$ cat src/rtl/mem_seq_pkg.sv
// Shared definitions for the mem_seq block: access-mode encodings and
// default width parameters.
package mem_seq_pkg;

    localparam int DEF_DATA_W = 8;
    localparam int DEF_ADDR_W = 5;

    // Access modes; the reserved encoding behaves as RANDOM.
    typedef enum logic [1:0] {
        MODE_RANDOM  = 2'b00,
        MODE_AUTOINC = 2'b01,
        MODE_FIFO    = 2'b10,
        MODE_RSVD    = 2'b11
    } mode_e;

endpackage

$ cat src/rtl/mem_seq_if.sv
// Request/response bundle of mem_seq. The master drives requests, the
// slave (mem_seq) returns read data, flags and FIFO occupancy.
//
// Handshake: requests (wr_en, rd_en, ptr_load, clr_err) have no ready;
// each is sampled on every rising edge and either accepted or dropped
// (drops in FIFO mode raise err). rdata_valid is a one-cycle valid with
// no ready: it pulses in the cycle right after the edge that accepted a
// read, and rdata holds until the next accepted read.
interface mem_seq_if
    import mem_seq_pkg::*;
#(
    parameter int DATA_W = DEF_DATA_W,
    parameter int ADDR_W = DEF_ADDR_W
);
    logic [1:0]        mode;
    logic              wr_en;
    logic              rd_en;
    logic              ptr_load;
    logic [ADDR_W-1:0] addr;
    logic [DATA_W-1:0] wdata;
    logic              clr_err;
    logic [DATA_W-1:0] rdata;
    logic              rdata_valid;
    logic              full;
    logic              empty;
    logic [ADDR_W:0]   count;
    logic              err;

    modport master (
        output mode, wr_en, rd_en, ptr_load, addr, wdata, clr_err,
        input  rdata, rdata_valid, full, empty, count, err
    );

    modport slave (
        input  mode, wr_en, rd_en, ptr_load, addr, wdata, clr_err,
        output rdata, rdata_valid, full, empty, count, err
    );

endinterface

$ cat src/rtl/mem_seq_ram.sv
// DEPTH x DATA_W storage with a synchronous write port and a registered
// read port. A read and a write to the same word in one cycle return the
// old word. Only the read register is reset; the array is not.
module mem_seq_ram
    import mem_seq_pkg::*;
#(
    parameter int DATA_W = DEF_DATA_W,
    parameter int ADDR_W = DEF_ADDR_W
) (
    input  logic              clk,
    input  logic              rst_n,
    input  logic              we,
    input  logic [ADDR_W-1:0] waddr,
    input  logic [DATA_W-1:0] wdata,
    input  logic              re,
    input  logic [ADDR_W-1:0] raddr,
    output logic [DATA_W-1:0] rdata
);

    logic [DATA_W-1:0] mem [2**ADDR_W];

    // Array write; contents are left uninitialised and survive resets.
    always_ff @(posedge clk) begin
        if (we) begin
            mem[waddr] <= wdata;
        end
    end

    // Read register samples the pre-write contents and holds between reads.
    always_ff @(posedge clk or negedge rst_n) begin
        if (!rst_n) begin
            rdata <= '0;
        end else if (re) begin
            rdata <= mem[raddr];
        end
    end

endmodule

$ cat src/rtl/mem_seq.sv
// Memory sequencer: one RAM accessed as random-access, auto-incrementing
// or FIFO storage. All pointer, mode and flag logic lives here.
module mem_seq
    import mem_seq_pkg::*;
#(
    parameter int DATA_W = DEF_DATA_W,
    parameter int ADDR_W = DEF_ADDR_W
) (
    input  logic     clk,
    input  logic     rst_n,
    mem_seq_if.slave bus
);

    localparam logic [ADDR_W:0]   FULL_CNT = {1'b1, {ADDR_W{1'b0}}};
    localparam logic [ADDR_W-1:0] PTR_ONE  = ADDR_W'(1);
    localparam logic [ADDR_W:0]   CNT_ONE  = (ADDR_W+1)'(1);

    mode_e             mode_q;
    logic [ADDR_W-1:0] ptr;
    logic [ADDR_W-1:0] wr_ptr;
    logic [ADDR_W-1:0] rd_ptr;
    logic [ADDR_W:0]   count_q;
    logic              err_q;
    logic              rvalid_q;

    logic              mode_chg;
    logic              is_fifo;
    logic              cnt_full;
    logic              cnt_empty;
    logic              ram_we;
    logic              ram_re;
    logic [ADDR_W-1:0] ram_waddr;
    logic [ADDR_W-1:0] ram_raddr;
    logic [DATA_W-1:0] ram_rdata;
    logic              push;
    logic              pop;
    logic              err_set;
    logic              ptr_adv;
    logic              ptr_ld;

    assign mode_chg  = (bus.mode != mode_q);
    assign is_fifo   = (mode_q == MODE_FIFO);
    assign cnt_full  = (count_q == FULL_CNT);
    assign cnt_empty = (count_q == '0);

    // Request decode: route addresses and accept/drop requests per mode.
    // A mode-change cycle ignores every request.
    always_comb begin
        ram_we    = 1'b0;
        ram_re    = 1'b0;
        ram_waddr = bus.addr;
        ram_raddr = bus.addr;
        push      = 1'b0;
        pop       = 1'b0;
        err_set   = 1'b0;
        ptr_adv   = 1'b0;
        ptr_ld    = 1'b0;
        if (!mode_chg) begin
            case (mode_q)
                MODE_AUTOINC: begin
                    ram_waddr = ptr;
                    ram_raddr = ptr;
                    if (bus.ptr_load) begin
                        ptr_ld = 1'b1;
                    end else begin
                        ram_we  = bus.wr_en;
                        ram_re  = bus.rd_en;
                        ptr_adv = bus.wr_en | bus.rd_en;
                    end
                end
                MODE_FIFO: begin
                    // A pop frees a slot in the same cycle, so push+pop
                    // on a full FIFO both go through.
                    push      = bus.wr_en & (~cnt_full | bus.rd_en);
                    pop       = bus.rd_en & ~cnt_empty;
                    err_set   = (bus.wr_en & cnt_full & ~bus.rd_en) |
                                (bus.rd_en & cnt_empty);
                    ram_we    = push;
                    ram_re    = pop;
                    ram_waddr = wr_ptr;
                    ram_raddr = rd_ptr;
                end
                default: begin
                    ram_we = bus.wr_en;
                    ram_re = bus.rd_en;
                end
            endcase
        end
    end

    // Mode register, pointers and FIFO occupancy; a mode change clears them.
    always_ff @(posedge clk or negedge rst_n) begin
        if (!rst_n) begin
            mode_q  <= MODE_RANDOM;
            ptr     <= '0;
            wr_ptr  <= '0;
            rd_ptr  <= '0;
            count_q <= '0;
        end else if (mode_chg) begin
            mode_q  <= mode_e'(bus.mode);
            ptr     <= '0;
            wr_ptr  <= '0;
            rd_ptr  <= '0;
            count_q <= '0;
        end else begin
            if (ptr_ld) begin
                ptr <= bus.addr;
            end else if (ptr_adv) begin
                ptr <= ptr + PTR_ONE;
            end
            if (push) begin
                wr_ptr <= wr_ptr + PTR_ONE;
            end
            if (pop) begin
                rd_ptr <= rd_ptr + PTR_ONE;
            end
            if (push && !pop) begin
                count_q <= count_q + CNT_ONE;
            end else if (pop && !push) begin
                count_q <= count_q - CNT_ONE;
            end
        end
    end

    // Sticky error; a new error in the clearing cycle keeps it set.
    always_ff @(posedge clk or negedge rst_n) begin
        if (!rst_n) begin
            err_q <= 1'b0;
        end else if (err_set) begin
            err_q <= 1'b1;
        end else if (bus.clr_err) begin
            err_q <= 1'b0;
        end
    end

    // Read-valid pulse aligned with the RAM read register.
    always_ff @(posedge clk or negedge rst_n) begin
        if (!rst_n) begin
            rvalid_q <= 1'b0;
        end else begin
            rvalid_q <= ram_re;
        end
    end

    mem_seq_ram #(
        .DATA_W (DATA_W),
        .ADDR_W (ADDR_W)
    ) u_ram (
        .clk   (clk),
        .rst_n (rst_n),
        .we    (ram_we),
        .waddr (ram_waddr),
        .wdata (bus.wdata),
        .re    (ram_re),
        .raddr (ram_raddr),
        .rdata (ram_rdata)
    );

    assign bus.rdata       = ram_rdata;
    assign bus.rdata_valid = rvalid_q;
    assign bus.full        = is_fifo & cnt_full;
    assign bus.empty       = is_fifo & cnt_empty;
    assign bus.count       = is_fifo ? count_q : '0;
    assign bus.err         = err_q;

endmodule

$ cat src/flat_wrapper.sv
// flat-port wrapper written by rule: the top's interface ports become plain ports
module mem_seq_flat import mem_seq_pkg::*;
#(
    parameter int DATA_W = DEF_DATA_W,
    parameter int ADDR_W = DEF_ADDR_W
)
  (clk, rst_n, bus_mode, bus_wr_en, bus_rd_en, bus_ptr_load, bus_addr, bus_wdata, bus_clr_err, bus_rdata, bus_rdata_valid, bus_full, bus_empty, bus_count, bus_err);
  mem_seq_if #(.DATA_W(DATA_W), .ADDR_W(ADDR_W)) bus_i ();
  input  logic clk;
  input  logic rst_n;
  input wire logic [$bits(bus_i.mode)-1:0] bus_mode;
  input wire logic [$bits(bus_i.wr_en)-1:0] bus_wr_en;
  input wire logic [$bits(bus_i.rd_en)-1:0] bus_rd_en;
  input wire logic [$bits(bus_i.ptr_load)-1:0] bus_ptr_load;
  input wire logic [$bits(bus_i.addr)-1:0] bus_addr;
  input wire logic [$bits(bus_i.wdata)-1:0] bus_wdata;
  input wire logic [$bits(bus_i.clr_err)-1:0] bus_clr_err;
  output wire logic [$bits(bus_i.rdata)-1:0] bus_rdata;
  output wire logic [$bits(bus_i.rdata_valid)-1:0] bus_rdata_valid;
  output wire logic [$bits(bus_i.full)-1:0] bus_full;
  output wire logic [$bits(bus_i.empty)-1:0] bus_empty;
  output wire logic [$bits(bus_i.count)-1:0] bus_count;
  output wire logic [$bits(bus_i.err)-1:0] bus_err;
  assign bus_i.mode = bus_mode;
  assign bus_i.wr_en = bus_wr_en;
  assign bus_i.rd_en = bus_rd_en;
  assign bus_i.ptr_load = bus_ptr_load;
  assign bus_i.addr = bus_addr;
  assign bus_i.wdata = bus_wdata;
  assign bus_i.clr_err = bus_clr_err;
  assign bus_rdata = bus_i.rdata;
  assign bus_rdata_valid = bus_i.rdata_valid;
  assign bus_full = bus_i.full;
  assign bus_empty = bus_i.empty;
  assign bus_count = bus_i.count;
  assign bus_err = bus_i.err;
  mem_seq #(.DATA_W(DATA_W), .ADDR_W(ADDR_W)) u_core (.clk(clk), .rst_n(rst_n), .bus(bus_i));
endmodule
$ cat config.mk
export PLATFORM = ihp-sg13g2
export DESIGN_NAME = mem_seq_flat
export DESIGN_NICKNAME = d
export VERILOG_FILES = /design/src/rtl/mem_seq_pkg.sv /design/src/rtl/mem_seq_if.sv /design/src/rtl/mem_seq_ram.sv /design/src/rtl/mem_seq.sv /design/src/flat_wrapper.sv
export SDC_FILE = /design/constraint.sdc
export NUM_CORES = 1
export LEC_CHECK = 0
export BUFFER_PORTS_ARGS = -buffer_cell sg13g2_buf_2
export CAP_MARGIN = 20
export CORE_AREA = 24 24 312 315
export CTS_CLUSTER_SIZE = 8
export DETAILED_ROUTE_END_ITERATION = 7
export DIE_AREA = 0 0 336 339
export HOLD_SLACK_MARGIN = 0.05
export PLACE_DENSITY = 0.44
export REMOVE_ABC_BUFFERS = 1
export SYNTH_ARGS = -nofsm -noshare
export SYNTH_HDL_FRONTEND = slang
export SYNTH_HIERARCHICAL = 1
export SYNTH_SLANG_ARGS = --single-unit
$ cat constraint.sdc
create_clock -name clk -period 3.81 [get_ports clk]
set_input_delay 1.143 -clock clk [delete_from_list [all_inputs] [get_ports clk]]
set_output_delay 1.143 -clock clk [all_outputs]
set_load 0.01 [all_outputs]
==> impl_results.md, run 1 <==
* Status: complete, no violations
* Via count of the first global-routing pass at 9690
* RSZ-0062 raised after global routing: false
* Peak VDD IR at 2.88 mV
* Crit Path Category: in -> reg
* Buf/Inv on CP at 4
* CP endpoint kind: flop
* HPWL after detailed placement at 37500 µm
* Num rows at 76
* Hold-fix buffer count after cts at 0
* Hold Slack at 291 ps
* Total number of vias at 8466
* Initial Util at 31.9%
* Slew Limit Fails at 0
* Fin crit share at 88.0%
* CTS tree: done
* # Taps at 0
* Final setup vio count at 0
* Max Fclk at 0.298 GHz
* Drt drc at 0
* Ratio of cells with drive above 1 in the final layout at 8.70%
* Inst Count DP at 1375
* Slew headroom at 70.2%
* Max-fanout violation count at 0
* CP arrival at 3500 ps
* Metal2 wire length at 25800 µm
* Initial antenna violation count at 0
* WL Metal3 at 25900 µm
* Hold Path Class: reg -> reg
* WP data required at 3960 ps
* Ys flop type: dfrbpq_1
* Num CTS Buffers at 46
* Post-DRT Antenna Nets at 0
* Wirelength per Cell at 36.4 µm
* Count leader, synth: mux2_1
* Worst Min Path Start: u_core/bus.err
* Slew @ Worst Pin at 746 ps
* Worst R2R Start: u_core/mode_q[0]
* Mapped Avg Cell Area at 24.9 µm²
* Post-Syn Area at 26400 µm²
* Clock tree root driver cell: buf_16
* 1st-iter DRT viols at 242
* Area grow syn2layout at 15.0%
* Cts repair resizes at 0
* Detail Route Metal4 WL at 287 µm
* Critical Path Slowest Stage Cell: mux4_1
* Leak Pwr at 3.46 µW
* Crit Path Max Fanout at 8
* Core area at 82700 µm²
* Post-synthesis sequential area ratio at 53.7%
* Yosys top cell area share at 53.7%
* DR pass1 iterations at 4
* Global-route wire length before repair at 76400 µm
* Crit-path cells: buf_2 > nor2_1 > or2_1 > nand2_1 > nor2_1 > a21oi_1 > o21ai_1 > buf_4 > buf_1 > buf_1 > mux4_1 > mux4_1 > mux2_1
* Clock skew at 8.71 ps
* CP delay by family, top: buffers and inverters
* Port buffer count at 38
* Yosys top cell by area: dfrbpq_1
* Power Density at 274 nW/µm²
* Max Used Layer: Metal4
* H-tree Lvls at 3
* Final Non-Filler Cells at 1426
* N_diodes at 0
* Routability Congestion at 0.501
* Minimum clock period at 3350 ps
* Vias/cell at 5.94
* Die X at 336 µm
* Drt total wl at 51900 µm
* Grt total ovfl at 0
* CTS max path bufs at 3
* Synth Instances at 1058
* Startpoint types: input port
* # clock sinks at 289
* Full die area at 114000 µm²
* Post-CTS Setup Inserts at 0
* All-Layer GR Usage at 6.04%
* Setup crit start: bus_mode[0]
* Total power at 8320 µW
* Clock Latency Late Sink at 270 ps
* Largest net degree at the start of global routing at 9
* #FFs+latches synth at 289
* Synth top area cells: dfrbpq_1 54%, mux2_1 23%, mux4_1 7.5%
* Final hold vios at 0
* Warnings, synthesis at 5
* Max Cap Violations at 0
* Worst-path clk slew at 30 ps
* IO Count at 39
* FILL cells at 5028
* Largest stage delay on the critical path at 330 ps
* Final Util at 36.6%
* Final nets at 1444
* Yosys cell types at 34
* Commonest cells post-synth: 333 x mux2_1, 289 x dfrbpq_1, 59 x nor2_1
* Die height at 339 µm
-- routing by layer --
metal | GRT usage (%) | up-vias
Metal1 | - | 4544
Metal2 | 13.3 | 3893
Metal3 | 11.0 | 29
Metal4 | 0 | 0
Metal5 | 0 | -
-- area by class of cell --
cell class,count,area [µm²],area share (%)
Clock inverter,1,5.44,0.0180
Sequential cell,289,14200,46.7
Multi-Input combinational cell,656,10600,35.1
Tie cell,256,1860,6.13
Clock buffer,50,2270,7.48
Timing Repair Buffer,164,1330,4.39
Inverter,10,54.4,0.180
-- tightest hold or removal path: stages, from the launching register on --
cell	delay, ps
dfrbpq_1	180
inv_1	30
o21ai_1	40
-- metrics by stage --
step | TNS [ps] | setup slack (ps) | instance area, µm²
floorplan | -24670 | -3140 | 26700
global placement | 0 | 181 | 28000
detailed placement | 0 | 128 | 28000
CTS | 0 | 463 | 30300
global route | 0 | 220 | 30300
finish | 0 | 457 | 30300
-- kinds of logic (layout without fill, tap and decap cells) --
logic type,count (synthesis),in the layout,share of synthesized area (%)
muxes,396,396,31.3
AOI/OAI and AO/OA,65,65,2.33
and+or+nand+nor,177,177,5.73
DFF,289,289,53.7
buffers and inverters,112,225,5.92
xor gates and xnor gates,18,18,0.991
other,1,256,0.0275
-- worst paths after layout --
check / end / slack (ps) / depth (start not counted)
worst max register to register: u_core/u_ram/rdata[3] / 1040 / 13
worst min-delay path: u_core/bus.err / 290 / 2
max in group asynchronous: u_core/u_ram/rdata[0] / 2070 / 3
min in group asynchronous: u_core/rd_ptr[2] / 1110 / 1
worst max-delay path: u_core/u_ram/rdata[3] / 460 / 13
worst min register to register: u_core/bus.err / 290 / 2
-- state kept, by name, summed over array words and instances (netlist names) --
register	count
u_core/u_ram/mem	256
u_core/wr_ptr	5
u_core/mode_q	2
u_core/bus.err	1
u_core/bus.rdata_valid	1
u_core/ptr	5
u_core/rd_ptr	5
u_core/count_q	6
u_core/u_ram/rdata	8
-- placed cells by master, fill, tap and decap left out, types with 32 or more instances in the layout --
cell        n
mux2_1    333
buf_16     50
mux4_1     52
buf_2      56
tiehi     256
dfrbpq_1  289
nand2_1    32
nor2_1     59
buf_1     105
o21ai_1    34
-- power breakdown --
group	internal, µW	total (µW)	switching [µW]
sequential	4560	4680	118
clock	1910	2880	963
combinational	445	759	314
total	6920	8320	1390
Note: power is estimated with default switching activity, not from simulation.
==> run 2, diff against run 1 <==
ABC_AREA = 1   (was default)
CORE_AREA = 24 24 241 244   (was 24 24 312 315)
DIE_AREA = 0 0 265 268   (was 0 0 336 339)
PLACE_DENSITY = 0.76   (was 0.44)
SKIP_CTS_REPAIR_TIMING = 1   (was default)
==> run 2 against run 1 <==
Maximum frequency hardly changed; worst setup slack improved by 0.94 ps; synthesized area grew 4.4%; combinational power increased by 13%; sequential share of layout area is 1.5 points lower; critical path type unchanged; via count grew 53%; die area shrank 38%; hold slack got worse by 7.2 ps; clock skew grew 0.81 ps.
==> impl_results.md, run 2 <==
* Crit Path Category: in -> reg
* H-tree Lvls at 3 (unchanged)
* Total number of vias at 12900 (+53%)
* RSZ-0062 raised after global routing: false
* Initial Util at 58.9% (+27 points)
* Slew @ Worst Pin at 653 ps (-93.5 ps)
* All-Layer GR Usage at 10.1% (+4.0 points)
* Fin crit share at 88.0% (about the same)
* Clock tree root driver cell: buf_8
* Largest stage delay on the critical path at 540 ps (+210 ps)
* Slew headroom at 74.0% (+3.7 points)
* N_diodes at 0 (unchanged)
* Crit-path cells: buf_2 > xnor2_1 > nand2_2 > inv_4 > nand2_1 > buf_1 > o21ai_1 > buf_8 > buf_1 > buf_1 > nand2_1 > nand3_1 > nand3_1 > nand2_1 > nand2_1 > nand3_1 > nand3_1 > nand2_1
* Vias/cell at 5.85 (-1.4%)
* Synth Instances at 1797 (+70%)
* Cell Area, Placed at 29200 µm² (+4.3%)
* Status: complete, no violations
* Final nets at 2228 (+54%)
* Total power at 8300 µW (-0.23%)
* Commonest cells post-synth: 516 x nand2_1, 293 x o21ai_1, 289 x dfrbpq_1
* CP arrival at 3540 ps (+40 ps)
* Worst-path clk slew at 30 ps (about the same)
* # Taps at 0 (unchanged)
* Max Cap Violations at 0 (unchanged)
* Full die area at 71000 µm² (-38%)
* Critical Path Slowest Stage Cell: o21ai_1
* Commonest cells after routing, fill and taps aside: 516 x nand2_1, 293 x o21ai_1, 289 x dfrbpq_1
* #FFs+latches synth at 289 (unchanged)
* Post-Syn Area at 27500 µm² (+4.4%)
* Hold Path Class: reg -> reg
* Yosys top cell area share at 51.4% (-2.3 points)
* Final setup vio count at 0 (unchanged)
* Global-route wire length before repair at 85400 µm (+12%)
* Largest registers: u_core/u_ram/mem: 256 flops, u_core/u_ram/rdata: 8 flops, u_core/count_q: 6 flops
* Post-synthesis sequential area ratio at 51.4% (-2.3 points)
* Count leader, synth: nand2_1
* Ratio of cells with drive above 1 in the final layout at 7.33% (-1.4 points)
* IO Count at 39 (unchanged)
* Max-fanout violation count at 0 (unchanged)
* Peak VDD IR at 12.7 mV (+340%)
* Yosys cell types at 32 (-5.9%)
* Crit Path Max Fanout at 8 (unchanged)
* Yosys top cell by area: dfrbpq_1
* CP endpoint kind: flop
* CTS tree: done
* WP data required at 4000 ps (+40 ps)
* Mapped Avg Cell Area at 15.3 µm² (-39%)
* CTS max path bufs at 3 (unchanged)
* Commonest non-fill, non-tap cell in the layout: nand2_1
* Final Instance Area at 31300 µm² (+3.3%)
* Die X at 265 µm (-21%)
* Num rows at 57 (-25%)
* Core area at 46700 µm² (-43%)
* Num CTS Buffers at 46 (unchanged)
* Startpoint types: input port
* Drt drc at 0 (unchanged)
* Largest register FFs at 256 (unchanged)
* Clock skew at 9.52 ps (+0.809 ps)
* Setup crit start: bus_mode[1]
* Worst R2R Start: u_core/mode_q[0]
* Leak Pwr at 1.12 µW (-68%)
* Via count of the first global-routing pass at 12800 (+32%)
* Clock Latency Late Sink at 310 ps (+40 ps)
* Drt total wl at 54600 µm (+5.1%)
* Initial antenna violation count at 0 (unchanged)
* Ys flop type: dfrbpq_1
* Die height at 268 µm (-21%)
* # clock sinks at 289 (unchanged)
* Most common cell on crit path: nand2_1
* Post-DRT Antenna Nets at 0 (unchanged)
* Fin Setup TNS at 0 ps (unchanged)
* Area grow syn2layout at 13.7%
* Grt total ovfl at 0 (unchanged)
* Routability Congestion at 0.487 (-2.7%)
* Power Density at 265 nW/µm² (-3.4%)
* Wirelength per Cell at 24.7 µm (-32%)
* Final hold vios at 0 (unchanged)
* DR pass1 iterations at 5 (+1)
* Top reg by flops: u_core/u_ram/mem
* Worst Min Path Start: u_core/u_ram/mem[29][2]
* Warnings, synthesis at 5 (unchanged)
* Slew Limit Fails at 0 (unchanged)
* 1st-iter DRT viols at 849 (+250%)
* Minimum clock period at 3350 ps (-0.936 ps)
* Port buffer count at 38 (unchanged)
* HPWL after detailed placement at 42100 µm (+12%)
* Max Fclk at 0.298 GHz (about the same)
* Synth top area cells: dfrbpq_1 51%, nand2_1 14%, o21ai_1 9.7%
* Largest net degree at the start of global routing at 9 (unchanged)
==> run 2: cell types whose count changed after synthesis, sizes merged, moves of 14 or more <==
cell	previous run	this run
nor3	3	25
o21ai	34	293
inv	10	112
nand2	33	560
nand2b	15	70
mux2	344	0
buf	102	123
nand3b	4	18
mux4	52	0
nand3	11	188
==> run 2: layer usage <==
metal	track usage, %	vias to the layer above	wire (µm)
Metal1	-	6639	-
Metal2	24.2	5929	27700
Metal3	16.4	365	24300
Metal4	0.384	2	2570
Metal5	0	-	1
==> run 2: final timing paths <==
check | endpoint | slack (ps) | cells past startpoint
hold / removal | u_core/u_ram/mem[29][2] | 280 | 2
setup reg to reg | u_core/u_ram/rdata[4] | 1140 | 17
hold reg to reg | u_core/u_ram/mem[29][2] | 280 | 2
max in group asynchronous | u_core/wr_ptr[4] | 2190 | 3
setup / recovery | u_core/u_ram/rdata[4] | 460 | 18
min in group asynchronous | u_core/count_q[1] | 1140 | 1
==> run 2: kinds of logic (layout without fill, tap and decap cells) <==
group	count (synthesis)	in the layout	share of synthesized area (%)
xor+xnor	5	5	0.264
flops	289	289	51.4
simple gates	941	941	28.0
compound gates	326	326	10.8
other cells	1	256	0.0264
buf+inv	235	393	9.43
==> run 2: through the flow <==
step                      cells  hold WS [ps]  setup slack, ps  utilization, %
after floorplan            1929           262            -2380               -
after global placement     2159           273              267            62.5
after detailed placement   2159           279              177            62.5
after CTS                  2210           287              505            67.0
after global routing       2210           294              262            67.0
final                      2210           284              458            67.0
==> run 2: power by group <==
part           total [µW]  switching, µW  internal [µW]
registers            4810            160           4650
logic                 854            530            323
clock network        2630            898           1730
total                8300           1590           6710
==> run 2: cell type report <==
cell class / count / area, µm²
clock buffer: 50 / 2070
clock inverter: 1 / 5.44
fill: 2336 / 15400
inverter: 112 / 677
multi-input combinational: 1272 / 10800
sequential: 289 / 14200
tie: 256 / 1860
timing repair buffer: 230 / 1770
==> run 2: critical path, delay by kind of cell <==
kind	cells	cell delay, ps
AOI/OAI and AO/OA	1	540
xor gates and xnor gates	1	100
buffers and inverters	6	890
and+or+nand+nor	10	840
